File: src/rtl/prog_loader_pkg.sv
// Shared types and constants for the serial program loader.
package prog_loader_pkg;

    // First byte of every program frame
    localparam logic [7:0] SYNC_BYTE = 8'hA5;

    // UART receiver bit-level states
    typedef enum logic [1:0] {
        RX_IDLE  = 2'd0,
        RX_START = 2'd1,
        RX_DATA  = 2'd2,
        RX_STOP  = 2'd3
    } rx_state_t;

    // Frame-level loader states
    typedef enum logic [2:0] {
        L_SYNC  = 3'd0,
        L_COUNT = 3'd1,
        L_HI    = 3'd2,
        L_LO    = 3'd3,
        L_CSUM  = 3'd4
    } ld_state_t;

    // Running frame checksum: XOR of every data byte
    function automatic logic [7:0] csum_update(input logic [7:0] acc, input logic [7:0] data_byte);
        return acc ^ data_byte;
    endfunction

endpackage

File: src/rtl/prog_loader_uart_rx.sv
// 8N1 UART byte receiver: input synchronizer, bit timing, stop-bit check.
module uart_rx_byte
    import prog_loader_pkg::*;
#(
    parameter int CLKS_PER_BIT = 868
) (
    input  logic       i_clk,
    input  logic       i_rst,
    input  logic       i_rxd,
    output logic       o_byte_valid,
    output logic       o_frame_err,
    output logic [7:0] o_byte
);

    localparam int CNT_W = $clog2(CLKS_PER_BIT);
    localparam logic [CNT_W-1:0] CNT_ZERO = {CNT_W{1'b0}};
    localparam logic [CNT_W-1:0] CNT_ONE  = {{(CNT_W-1){1'b0}}, 1'b1};
    localparam logic [CNT_W-1:0] CNT_HALF = CNT_W'(CLKS_PER_BIT / 2 - 1);
    localparam logic [CNT_W-1:0] CNT_FULL = CNT_W'(CLKS_PER_BIT - 1);

    logic             r_rxd_meta;
    logic             r_rxd_sync;
    logic             r_rxd_prev;
    logic             w_fall;
    rx_state_t        r_state;
    rx_state_t        w_state_nxt;
    logic [CNT_W-1:0] r_cnt;
    logic [CNT_W-1:0] w_cnt_nxt;
    logic [2:0]       r_bit_idx;
    logic [2:0]       w_bit_idx_nxt;
    logic [7:0]       r_shift;
    logic [7:0]       w_shift_nxt;
    logic             r_byte_valid;
    logic             w_byte_valid_nxt;
    logic             r_frame_err;
    logic             w_frame_err_nxt;

    // A start bit is a high-to-low transition of the synchronized line
    assign w_fall = r_rxd_prev & ~r_rxd_sync;

    // Two-flop synchronizer plus one delayed copy for edge detection; idles high
    always_ff @(posedge i_clk) begin
        if (i_rst) begin
            r_rxd_meta <= 1'b1;
            r_rxd_sync <= 1'b1;
            r_rxd_prev <= 1'b1;
        end else begin
            r_rxd_meta <= i_rxd;
            r_rxd_sync <= r_rxd_meta;
            r_rxd_prev <= r_rxd_sync;
        end
    end

    // Receiver state and datapath registers
    always_ff @(posedge i_clk) begin
        if (i_rst) begin
            r_state      <= RX_IDLE;
            r_cnt        <= CNT_ZERO;
            r_bit_idx    <= 3'd0;
            r_shift      <= 8'h00;
            r_byte_valid <= 1'b0;
            r_frame_err  <= 1'b0;
        end else begin
            r_state      <= w_state_nxt;
            r_cnt        <= w_cnt_nxt;
            r_bit_idx    <= w_bit_idx_nxt;
            r_shift      <= w_shift_nxt;
            r_byte_valid <= w_byte_valid_nxt;
            r_frame_err  <= w_frame_err_nxt;
        end
    end

    // Next-state logic: half-bit start check, then full-bit spaced samples
    always_comb begin
        w_state_nxt      = r_state;
        w_cnt_nxt        = r_cnt;
        w_bit_idx_nxt    = r_bit_idx;
        w_shift_nxt      = r_shift;
        w_byte_valid_nxt = 1'b0;
        w_frame_err_nxt  = 1'b0;
        case (r_state)
            RX_IDLE: begin
                w_cnt_nxt = CNT_ZERO;
                if (w_fall) begin
                    w_state_nxt = RX_START;
                end else begin
                    w_state_nxt = RX_IDLE;
                end
            end
            RX_START: begin
                if (r_cnt == CNT_HALF) begin
                    w_cnt_nxt     = CNT_ZERO;
                    w_bit_idx_nxt = 3'd0;
                    // Line back high at mid start bit: treat as a glitch
                    if (r_rxd_sync) begin
                        w_state_nxt = RX_IDLE;
                    end else begin
                        w_state_nxt = RX_DATA;
                    end
                end else begin
                    w_cnt_nxt = r_cnt + CNT_ONE;
                end
            end
            RX_DATA: begin
                if (r_cnt == CNT_FULL) begin
                    w_cnt_nxt   = CNT_ZERO;
                    w_shift_nxt = {r_rxd_sync, r_shift[7:1]};
                    if (r_bit_idx == 3'd7) begin
                        w_state_nxt = RX_STOP;
                    end else begin
                        w_bit_idx_nxt = r_bit_idx + 3'd1;
                    end
                end else begin
                    w_cnt_nxt = r_cnt + CNT_ONE;
                end
            end
            RX_STOP: begin
                if (r_cnt == CNT_FULL) begin
                    w_cnt_nxt   = CNT_ZERO;
                    w_state_nxt = RX_IDLE;
                    if (r_rxd_sync) begin
                        w_byte_valid_nxt = 1'b1;
                    end else begin
                        w_frame_err_nxt = 1'b1;
                    end
                end else begin
                    w_cnt_nxt = r_cnt + CNT_ONE;
                end
            end
            default: begin
                w_state_nxt = RX_IDLE;
                w_cnt_nxt   = CNT_ZERO;
            end
        endcase
    end

    assign o_byte_valid = r_byte_valid;
    assign o_frame_err  = r_frame_err;
    assign o_byte       = r_shift;

endmodule

File: src/rtl/prog_loader.sv
// Serial bootloader: parses framed program images from the UART and writes
// them into program memory while holding the CPU.
module prog_loader
    import prog_loader_pkg::*;
#(
    parameter int CLKS_PER_BIT = 868,
    parameter int ADDR_W       = 8,
    parameter int DATA_W       = 16
) (
    input  logic              i_clk,
    input  logic              i_rst,
    input  logic              i_rxd,
    output logic              o_prog_cs,
    output logic              o_prog_we,
    output logic [ADDR_W-1:0] o_prog_addr,
    output logic [DATA_W-1:0] o_prog_data,
    output logic              o_cpu_hold,
    output logic              o_load_done,
    output logic              o_load_err,
    output logic [ADDR_W-1:0] o_word_count
);

    localparam logic [ADDR_W-1:0] WC_ZERO = {ADDR_W{1'b0}};
    localparam logic [ADDR_W-1:0] WC_ONE  = {{(ADDR_W-1){1'b0}}, 1'b1};

    logic              w_byte_valid;
    logic              w_frame_err;
    logic [7:0]        w_byte;
    logic [7:0]        w_words_inc;

    ld_state_t         r_state;
    ld_state_t         w_state_nxt;
    logic [7:0]        r_count;
    logic [7:0]        w_count_nxt;
    logic [7:0]        r_hi;
    logic [7:0]        w_hi_nxt;
    logic [7:0]        r_csum;
    logic [7:0]        w_csum_nxt;
    // Words seen in this frame mod 256; a count byte of 0 therefore means 256
    logic [7:0]        r_words;
    logic [7:0]        w_words_nxt;
    logic              r_prog_we;
    logic              w_prog_we_nxt;
    logic [ADDR_W-1:0] r_prog_addr;
    logic [ADDR_W-1:0] w_prog_addr_nxt;
    logic [DATA_W-1:0] r_prog_data;
    logic [DATA_W-1:0] w_prog_data_nxt;
    logic              r_cpu_hold;
    logic              w_cpu_hold_nxt;
    logic              r_load_done;
    logic              w_load_done_nxt;
    logic              r_load_err;
    logic              w_load_err_nxt;
    logic [ADDR_W-1:0] r_word_count;
    logic [ADDR_W-1:0] w_word_count_nxt;

    uart_rx_byte #(
        .CLKS_PER_BIT(CLKS_PER_BIT)
    ) u_rx (
        .i_clk       (i_clk),
        .i_rst       (i_rst),
        .i_rxd       (i_rxd),
        .o_byte_valid(w_byte_valid),
        .o_frame_err (w_frame_err),
        .o_byte      (w_byte)
    );

    assign w_words_inc = r_words + 8'd1;

    // Loader state and registered outputs
    always_ff @(posedge i_clk) begin
        if (i_rst) begin
            r_state      <= L_SYNC;
            r_count      <= 8'h00;
            r_hi         <= 8'h00;
            r_csum       <= 8'h00;
            r_words      <= 8'h00;
            r_prog_we    <= 1'b0;
            r_prog_addr  <= WC_ZERO;
            r_prog_data  <= {DATA_W{1'b0}};
            r_cpu_hold   <= 1'b0;
            r_load_done  <= 1'b0;
            r_load_err   <= 1'b0;
            r_word_count <= WC_ZERO;
        end else begin
            r_state      <= w_state_nxt;
            r_count      <= w_count_nxt;
            r_hi         <= w_hi_nxt;
            r_csum       <= w_csum_nxt;
            r_words      <= w_words_nxt;
            r_prog_we    <= w_prog_we_nxt;
            r_prog_addr  <= w_prog_addr_nxt;
            r_prog_data  <= w_prog_data_nxt;
            r_cpu_hold   <= w_cpu_hold_nxt;
            r_load_done  <= w_load_done_nxt;
            r_load_err   <= w_load_err_nxt;
            r_word_count <= w_word_count_nxt;
        end
    end

    // Frame parser: advances on received bytes, aborts on a framing error mid-frame
    always_comb begin
        w_state_nxt      = r_state;
        w_count_nxt      = r_count;
        w_hi_nxt         = r_hi;
        w_csum_nxt       = r_csum;
        w_words_nxt      = r_words;
        w_prog_we_nxt    = 1'b0;
        w_prog_addr_nxt  = r_prog_addr;
        w_prog_data_nxt  = r_prog_data;
        w_cpu_hold_nxt   = r_cpu_hold;
        w_load_done_nxt  = 1'b0;
        w_load_err_nxt   = r_load_err;
        w_word_count_nxt = r_word_count;
        if (w_frame_err) begin
            // Outside a frame a bad byte is just line noise
            if (r_state != L_SYNC) begin
                w_state_nxt    = L_SYNC;
                w_load_err_nxt = 1'b1;
                w_cpu_hold_nxt = 1'b0;
            end else begin
                w_state_nxt = L_SYNC;
            end
        end else if (w_byte_valid) begin
            case (r_state)
                L_SYNC: begin
                    if (w_byte == SYNC_BYTE) begin
                        w_state_nxt      = L_COUNT;
                        w_cpu_hold_nxt   = 1'b1;
                        w_load_err_nxt   = 1'b0;
                        w_word_count_nxt = WC_ZERO;
                        w_words_nxt      = 8'h00;
                        w_csum_nxt       = 8'h00;
                    end else begin
                        w_state_nxt = L_SYNC;
                    end
                end
                L_COUNT: begin
                    w_count_nxt = w_byte;
                    w_state_nxt = L_HI;
                end
                L_HI: begin
                    w_hi_nxt    = w_byte;
                    w_csum_nxt  = csum_update(r_csum, w_byte);
                    w_state_nxt = L_LO;
                end
                L_LO: begin
                    w_csum_nxt       = csum_update(r_csum, w_byte);
                    w_prog_we_nxt    = 1'b1;
                    w_prog_addr_nxt  = r_word_count;
                    w_prog_data_nxt  = DATA_W'({r_hi, w_byte});
                    w_word_count_nxt = r_word_count + WC_ONE;
                    w_words_nxt      = w_words_inc;
                    if (w_words_inc == r_count) begin
                        w_state_nxt = L_CSUM;
                    end else begin
                        w_state_nxt = L_HI;
                    end
                end
                L_CSUM: begin
                    if (w_byte == r_csum) begin
                        w_load_done_nxt = 1'b1;
                    end else begin
                        w_load_err_nxt = 1'b1;
                    end
                    w_cpu_hold_nxt = 1'b0;
                    w_state_nxt    = L_SYNC;
                end
                default: begin
                    w_state_nxt    = L_SYNC;
                    w_cpu_hold_nxt = 1'b0;
                end
            endcase
        end else begin
            w_state_nxt = r_state;
        end
    end

    assign o_prog_cs    = r_prog_we;
    assign o_prog_we    = r_prog_we;
    assign o_prog_addr  = r_prog_addr;
    assign o_prog_data  = r_prog_data;
    assign o_cpu_hold   = r_cpu_hold;
    assign o_load_done  = r_load_done;
    assign o_load_err   = r_load_err;
    assign o_word_count = r_word_count;

endmodule

File: config.mk
export PLATFORM = asap7
export DESIGN_NAME = prog_loader
export DESIGN_NICKNAME = d
export VERILOG_FILES = /design/src/rtl/prog_loader_pkg.sv /design/src/rtl/prog_loader_uart_rx.sv /design/src/rtl/prog_loader.sv
export SDC_FILE = /design/constraint.sdc
export NUM_CORES = 1
export LEC_CHECK = 0
export ABC_AREA = 1
export BUFFER_PORTS_ARGS = -buffer_cell BUFx2_ASAP7_75t_R
export CAP_MARGIN = 40
export CORE_ASPECT_RATIO = 0.8
export CORE_MARGIN = 0.5
export CORE_UTILIZATION = 53
export CORNER = TC
export DETAILED_ROUTE_END_ITERATION = 8
export PLACE_DENSITY = 0.79
export REMOVE_ABC_BUFFERS = 1
export SKIP_CTS_REPAIR_TIMING = 1
export SLEW_MARGIN = 20
export SYNTH_ARGS = -nofsm -noshare
export SYNTH_HDL_FRONTEND = slang
export SYNTH_SLANG_ARGS = --single-unit
File: constraint.sdc
# times in ps, capacitances in fF
create_clock -name i_clk -period 390 [get_ports i_clk]
set_clock_uncertainty 20 [all_clocks]
set_input_delay 117 -clock i_clk [delete_from_list [all_inputs] [get_ports i_clk]]
set_output_delay 117 -clock i_clk [all_outputs]
set_load 10 [all_outputs]
==> run_results.csv, run 1 <==
group,metric,value,unit
floorplanning,rows,38,
worst_setup_path,worst_ep_arrival_time,384,ps
global_route,grt_max_degree,58,
hold_path,hold_start,"u_rx.r_rxd_meta$_SDFF_PP1_",
worst_setup_path,critical_path.max_fanout,16,
floorplanning,ioPinCount,40,
yosys,synth_area,72.1,um2
route,wirelength,1.14,mm
route,via_count,4530,
power,total_power,0.000624,W
layout,layout_common_cells,"DFFHQNx1, INVx1, OA21x2, NAND2x1, NOR2x1",
floorplanning,core_area,133,um2
sta,tightest_slew,135,ps
layout,layout_commonest_cell,"DFFHQNx1",
global_route,grt_pass1_vias,4302,
layout,nFillCells,684,
layout,drive_gt1_share,37.1,%
worst_setup_path,r2r_cells,8,
clock_tree,clk_latency,67,ps
hold_path,min_path_cells,1,
sta,clock.fmax,2900,MHz
worst_setup_path,startpoint,"r_state[0]$_SDFFE_PP0P_",
yosys,synth_cell_types,37,
power,powerDensity,8010,nW/um2
floorplanning,initial_utilization,54.3,%
sta,finalCritPeriodShare,88.6,%
global_route,grt_pass1_wl,1.95,mm
power,peakVddDrop,2.69,mV
worst_setup_path,crit_type,"reg -> reg",
sta,period_needed,345,ps
layout,register_area,28.9,um2
yosys,async_reset_ff_share,0,%
placed_design,gp_congestion,0.527,
sta,slew_headroom,57.9,%
floorplanning,dieArea,161,um2
worst_setup_path,critPathCaptureType,"flop",
sta,rsz0062_at_grt,"false",
layout,layout.nets,601,
clock_tree,clock-sinks,99,
worst_setup_path,required,428,ps
route,drt-pass1-iter-count,3,
clock_tree,htree_num_levels,3,
route,drc_errors,0,
status,status,"completed",
worst_setup_path,crit_family,"simple AND/OR/NAND/NOR gates",
worst_setup_path,path_depth,8,
power,p_leak,80.2,nW
worst_setup_path,max_stage_delay,79,ps
worst_setup_path,critical-path-slowest-cell,"DFFHQNx1",
clock_tree,cts_made_buffers,9,
worst_setup_path,startpoint_type,"flop",
layout,antennaDiodeCount,0,
clock_tree,cts-root-buf,"BUFx4",
sta,fin_ws,44.6,ps
route,drt-wirelength-per-cell,1.68,um
global_route,grt.total_usage,9.17,%
placed_design,post-place-ws,45.2,ps
yosys,synthCells,568,
layout,area_delta_synth_final,7.98,%
yosys,ys_ff_latch,99,
clock_tree,cts_tree,"done",
worst_setup_path,r2r_start,"r_state[0]$_SDFFE_PP0P_",
clock_tree,clk_transition_reported_paths,31,ps
yosys,synth-main-ff-cell,"DFFHQNx1",
placed_design,io_buffers,39,
yosys,syn_avg_cell_area,0.127,um2
clock_tree,clk_path_buf_depth,2,
route,routed_via_density,6.67,
worst_setup_path,crit_chain,"NAND2x2, NOR2x2, INVx5, NOR2x2, INVx2, AO21x1, AO21x1, AND3x2",
layout,multi_input_area,35.8,um2
placed_design,hpwl,830,um
route,drt_iter0_drc,102,
worst_setup_path,path_buf_inv,2,
run,drv_cap,0,
sta,final_hold_viol_count,0,
sta,setup_viol_count_final,0,
yosys,ys_seq_area_share,40.0,%
hold_path,holdCritPathClass,"reg -> reg",
floorplanning,die-height,11.4,um
global_route,grt_overflow_total,0,
floorplanning,die_w,14.0,um
route,antenna_left,0,
sta,slew_violations,0,
yosys,yosysWarnings,1,
-- report_power, final --
part	switching, W	total (W)	internal [W]
clock network	0.000109	0.000233	0.000124
registers	0.00000837	0.000317	0.000309
logic	0.0000478	0.0000742	0.0000264
-- cell type report --
cell class,count,area share [%]
Multi-Input combinational cell,344,46.0
Inverter,98,5.86
Sequential cell,99,37.1
Timing Repair Buffer,46,4.66
Clock buffer,12,2.86
Clock inverter,4,0.730
Tap cell,76,2.84
-- Yosys cell counts, drive strengths merged, types with 12 or more instances --
cell type / instances / area, um2
OA21: 78 / 7.96
INV: 98 / 4.55
XOR2: 12 / 1.95
AO21: 23 / 2.01
AND2: 17 / 1.60
OAI21: 15 / 1.75
AND3: 24 / 2.17
NAND2: 62 / 5.72
DFFHQN: 99 / 28.9
AOI21: 12 / 1.40
BUF: 27 / 2.90
OA211: 22 / 2.57
NOR2: 51 / 4.81
-- cell families (layout without fill, tap and decap cells) --
family / count (synthesis) / in the layout / share of synthesized area, %
AOI/OAI and AO/OA: 151 / 151 / 22.0
xor gates and xnor gates: 17 / 17 / 3.84
buffers and inverters: 125 / 160 / 10.3
DFF: 99 / 99 / 40.0
and+or+nand+nor: 176 / 176 / 23.8
-- layer usage --
layer	wire [um]	global-route usage, %	vias up
M1	-	-	1865
M2	483	21.8	2474
M3	555	18.1	167
M4	81	2.89	24
M5	21	1.99	0
M6	0	0	0
M7	0	0	-
-- path summary, 6_finish.rpt --
path	endpoint	slack, ps
worst max register to register	r_csum[4]$_SDFFE_PP0P_	45
worst min register to register	u_rx.r_rxd_sync$_SDFF_PP1_	26
worst min-delay path	u_rx.r_rxd_sync$_SDFF_PP1_	26
worst max-delay path	r_csum[4]$_SDFFE_PP0P_	45
-- registers in the layout (all words and copies together) (netlist names) --
register and count:
o_load_err 1, r_hi 8, r_state 3, u_rx.r_cnt 10, r_csum 8, o_word_count 8, o_prog_data 16, r_words 8
r_count 8, o_prog_cs 1, u_rx.r_state 2, o_load_done 1, u_rx.r_rxd_sync 1, u_rx.o_byte_valid 1, u_rx.r_rxd_meta 1, o_cpu_hold 1
o_prog_addr 8, u_rx.r_rxd_prev 1, u_rx.r_bit_idx 3, u_rx.o_frame_err 1, u_rx.o_byte 8
-- worst register-to-register path: stages (launching register included) --
cell and delay [ps]:
DFFHQNx1 79, NAND2x2 33, NOR2x2 31, INVx5 17
NOR2x2 15, INVx2 12, AO21x1 69, AO21x1 35
AND3x2 27
-- per-stage QoR --
stage	hold WS (ps)	cell area (um2)	instances	util (%)	TNS, ps
after floorplan	25.7	69.2	541	-	-2231
after global placement	26.3	75.1	663	56.5	0
after detailed placement	26.6	75.1	663	56.5	0
after CTS	25.9	77.9	679	58.6	0
after global routing	28.1	77.9	679	58.6	0
final	25.8	77.9	679	58.6	0
(Power assumes the default switching activity.)
==> inputs of run 2 (changes only) <==
Settings changed: CTS_BUF_LIST from default to BUFx16f_ASAP7_75t_R.
==> run_results.csv, run 2 (synthesis gave the netlist of run 1 again) <==
group,metric,value,unit
global_route,grt_pass1_wl,1.97,mm
route,wirelength,1.16,mm
worst_setup_path,startpoint_type,"flop",
layout,layout_commonest_cell,"DFFHQNx1",
route,drt-pass1-iter-count,3,
power,total_power,0.000739,W
layout,fin_util,59.8,%
global_route,grt.total_usage,9.32,%
route,antenna_left,0,
sta,clock.fmax,2910,MHz
clock_tree,clk_latency,50,ps
layout,antennaDiodeCount,0,
sta,tightest_slew,134,ps
layout,nFillCells,667,
global_route,grtUsagem4,2.82,%
layout,drive_gt1_share,37.1,%
clock_tree,cts_tree,"done",
global_route,grt_pass1_vias,4314,
layout,layout_common_cells,"DFFHQNx1, INVx1, OA21x2, NAND2x1, NOR2x1",
placed_design,dpl.cell_count,663,
floorplanning,dieArea,161,um2
sta,fin_ws,45.9,ps
power,p_leak,83.1,nW
hold_path,holdCritPathClass,"reg -> reg",
worst_setup_path,required,407,ps
route,routed_via_density,6.72,
layout,area_delta_synth_final,10.2,%
worst_setup_path,critPathCaptureType,"flop",
route,drt_iter0_drc,107,
sta,slew_violations,0,
placed_design,hpwl,830,um
floorplanning,ioPinCount,40,
layout,largest_reg_flops,16,
worst_setup_path,crit_type,"reg -> reg",
run,drv_cap,0,
clock_tree,cts-root-buf,"BUFx16f",
placed_design,io_buffers,39,
power,powerDensity,9290,nW/um2
sta,slew_headroom,58.1,%
floorplanning,core_area,133,um2
sta,finalCritPeriodShare,88.2,%
clock_tree,clock-sinks,99,
worst_setup_path,critical_path.max_fanout,16,
clock_tree,clk_transition_reported_paths,14,ps
sta,period_needed,344,ps
route,drc_errors,0,
layout,layout.nets,601,
route,drt-wirelength-per-cell,1.70,um
floorplanning,initial_utilization,54.3,%
layout,register_area,28.9,um2
sta,setup_viol_count_final,0,
global_route,grt_busiest_layer,"M2",
global_route,use_m2,21.8,%
global_route,use_m3,18.4,%
clock_tree,clk_path_buf_depth,2,
power,peakVddDrop,3.56,mV
placed_design,post-place-ws,45.2,ps
sta,fin_tns_setup,0,ps
floorplanning,rows,38,
clock_tree,cts_made_buffers,9,
status,status,"completed",
global_route,grt_max_degree,58,
route,via_count,4564,
clock_tree,htree_num_levels,3,
global_route,grt_overflow_total,0,
floorplanning,die-height,11.4,um
sta,final_hold_viol_count,0,
layout,multi_input_area,35.8,um2
worst_setup_path,worst_ep_arrival_time,361,ps
sta,rsz0062_at_grt,"false",
floorplanning,die_w,14.0,um
layout,fin_cells,679,
placed_design,gp_congestion,0.527,
[run 2: final timing paths]
| check | from | end | slack [ps] | depth (start not counted) |
|---|---|---|---|---|
| max | r_state[0]$_SDFFE_PP0P_ | r_csum[4]$_SDFFE_PP0P_ | 46 | 8 |
| min | u_rx.r_rxd_meta$_SDFF_PP1_ | u_rx.r_rxd_sync$_SDFF_PP1_ | 27 | 1 |
| max reg2reg | r_state[0]$_SDFFE_PP0P_ | r_csum[4]$_SDFFE_PP0P_ | 46 | 8 |
| min reg2reg | u_rx.r_rxd_meta$_SDFF_PP1_ | u_rx.r_rxd_sync$_SDFF_PP1_ | 27 | 1 |
[run 2: power by group]
group	internal, W	total [W]	switching [W]
Clock	0.000216	0.000342	0.000126
Combinational	0.0000264	0.0000743	0.0000479
Sequential	0.000314	0.000322	0.00000835
[run 2: area by class of cell]
| cell class | instances | share of cell area (%) |
|---|---|---|
| Sequential cell | 99 | 36.3 |
| Tap cell | 76 | 2.79 |
| Multi-Input combinational cell | 344 | 45.0 |
| Clock inverter | 4 | 0.715 |
| Inverter | 98 | 5.74 |
| Clock buffer | 12 | 4.84 |
| Timing Repair Buffer | 46 | 4.57 |
[run 2: critical path, stage by stage, from the launching register on]
cell and delay [ps]:
DFFHQNx1 74, NAND2x2 33, NOR2x2 30, INVx5 16, NOR2x2 14, INVx2 12
AO21x1 69, AO21x1 33, AND3x2 27
[run 2: per-layer routing]
layer	wire length (um)	part of all wire [%]	up-vias
M1	-	-	1865
M2	473	41	2489
M3	572	49	184
M4	87	7.5	26
M5	23	2.0	0
M6	0	0	0
M7	0	0	-
[run 2: through the flow]
step | cell area (um2) | hold slack, ps
floorplan | 69.2 | 25.7
global placement | 75.1 | 26.3
detailed placement | 75.1 | 26.6
CTS | 79.5 | 26.6
global route | 79.5 | 29.8
finish | 79.5 | 27.2
==> inputs of run 3 (changes only) <==
Settings changed: CORE_UTILIZATION 53 to 51, GPL_ROUTABILITY_DRIVEN from default to 0, PLACE_DENSITY 0.79 to 0.77.
Clock period 390 ps to 385 ps, I/O delays scaled along.
==> run_results.csv, run 3 (synthesis gave the netlist of run 1 again) <==
group,metric,value,unit
route,drt_iter0_drc,87,
layout,area_delta_synth_final,8.55,%
route,antenna_left,0,
global_route,grt_pass1_vias,4332,
global_route,grt_max_degree,41,
route,routed_via_density,6.63,
worst_setup_path,startpoint,"r_state[0]$_SDFFE_PP0P_",
worst_setup_path,startpoint_type,"flop",
worst_setup_path,worst_ep_arrival_time,362,ps
layout,drive_gt1_share,36.8,%
layout,multi_input_area,35.8,um2
clock_tree,htree_num_levels,3,
floorplanning,die-height,11.6,um
layout,nFillCells,711,
global_route,grt_pass1_wl,1.92,mm
layout,layout_common_cells,"DFFHQNx1, INVx1, OA21x2, NAND2x1, NOR2x1",
floorplanning,rows,39,
clock_tree,clk_latency,49,ps
route,drt-pass1-iter-count,3,
sta,rsz0062_at_grt,"false",
power,p_leak,81.1,nW
global_route,grt.total_usage,8.73,%
clock_tree,clk_transition_reported_paths,13,ps
power,powerDensity,8720,nW/um2
hold_path,min_path_cells,1,
route,drt-wirelength-per-cell,1.66,um
layout,fin_area,78.3,um2
placed_design,placed_area,75.1,um2
layout,register_area,28.9,um2
sta,tightest_slew,136,ps
sta,final_hold_viol_count,0,
power,peakVddDrop,3.93,mV
floorplanning,core_area,139,um2
sta,period_needed,345,ps
placed_design,io_buffers,39,
clock_tree,cts_tree,"done",
sta,worst_hold_slack,23.6,ps
route,via_count,4499,
global_route,grt_overflow_total,0,
hold_path,holdCritPathClass,"reg -> reg",
floorplanning,dieArea,166,um2
clock_tree,cts-root-buf,"BUFx16f",
run,drv_cap,0,
layout,largest_reg_flops,16,
floorplanning,die_w,14.3,um
layout,antennaDiodeCount,0,
clock_tree,clock-sinks,99,
status,status,"completed",
worst_setup_path,critical_path.max_fanout,16,
worst_setup_path,required,402,ps
sta,slew_violations,0,
route,wirelength,1.13,mm
sta,slew_headroom,57.6,%
worst_setup_path,crit_type,"reg -> reg",
hold_path,hold_start,"u_rx.r_rxd_meta$_SDFF_PP1_",
clock_tree,cts_made_buffers,9,
route,drc_errors,0,
floorplanning,ioPinCount,40,
placed_design,hpwl,813,um
clock_tree,clk_path_buf_depth,2,
worst_setup_path,critPathCaptureType,"flop",
sta,finalCritPeriodShare,89.5,%
worst_setup_path,r2r_start,"r_state[0]$_SDFFE_PP0P_",
sta,clock.fmax,2900,MHz
sta,setup_viol_count_final,0,
layout,layout.nets,601,
layout,layout_commonest_cell,"DFFHQNx1",
worst_setup_path,r2r_cells,8,
floorplanning,initial_utilization,51.8,%
run 3: cell type report:
type	count	area share, %
Clock inverter	5	0.410
Timing Repair Buffer	46	4.56
Inverter	98	5.83
Sequential cell	99	36.9
Clock buffer	9	3.69
Multi-Input combinational cell	344	45.7
Tap cell	78	2.90
run 3: report_power, final:
group	total [W]	internal [W]	switching, W
logic	0.0000764	0.0000269	0.0000495
registers	0.000327	0.000319	0.00000829
clock network	0.000279	0.000164	0.000115
run 3: worst paths after layout:
| check | to | slack (ps) |
|---|---|---|
| worst max-delay path | r_csum[0]$_SDFFE_PP0P_ | 40 |
| worst min-delay path | u_rx.r_rxd_sync$_SDFF_PP1_ | 24 |
| worst max register to register | r_csum[0]$_SDFFE_PP0P_ | 40 |
| worst min register to register | u_rx.r_rxd_sync$_SDFF_PP1_ | 24 |
run 3: per-layer routing:
layer	track usage (%)	wire (um)
M2	20.5	492
M5	2.24	21
M6	0	0
M3	16.9	539
M4	3.05	77
M7	0	0
run 3: critical path, stage by stage (launching register included):
cell	delay, ps
DFFHQNx1	72
NAND2x2	32
NOR2x2	29
INVx5	16
NOR2x2	14
INVx2	12
AO21x1	73
AO21x1	33
AND3x2	27
run 3: stage by stage:
stage                     utilization (%)  power (W)  setup WS (ps)  std cells  TNS [ps]
final                                56.2   0.000683           40.5        679         0
after CTS                            56.2   0.000685           47.1        679         0
after global placement               53.9   0.000409           47.9        665         0
after detailed placement             53.9   0.000411           42.0        665         0
after global routing                 56.2   0.000697           34.1        679         0
after floorplan                         -   0.000402          -70.6        541     -2557
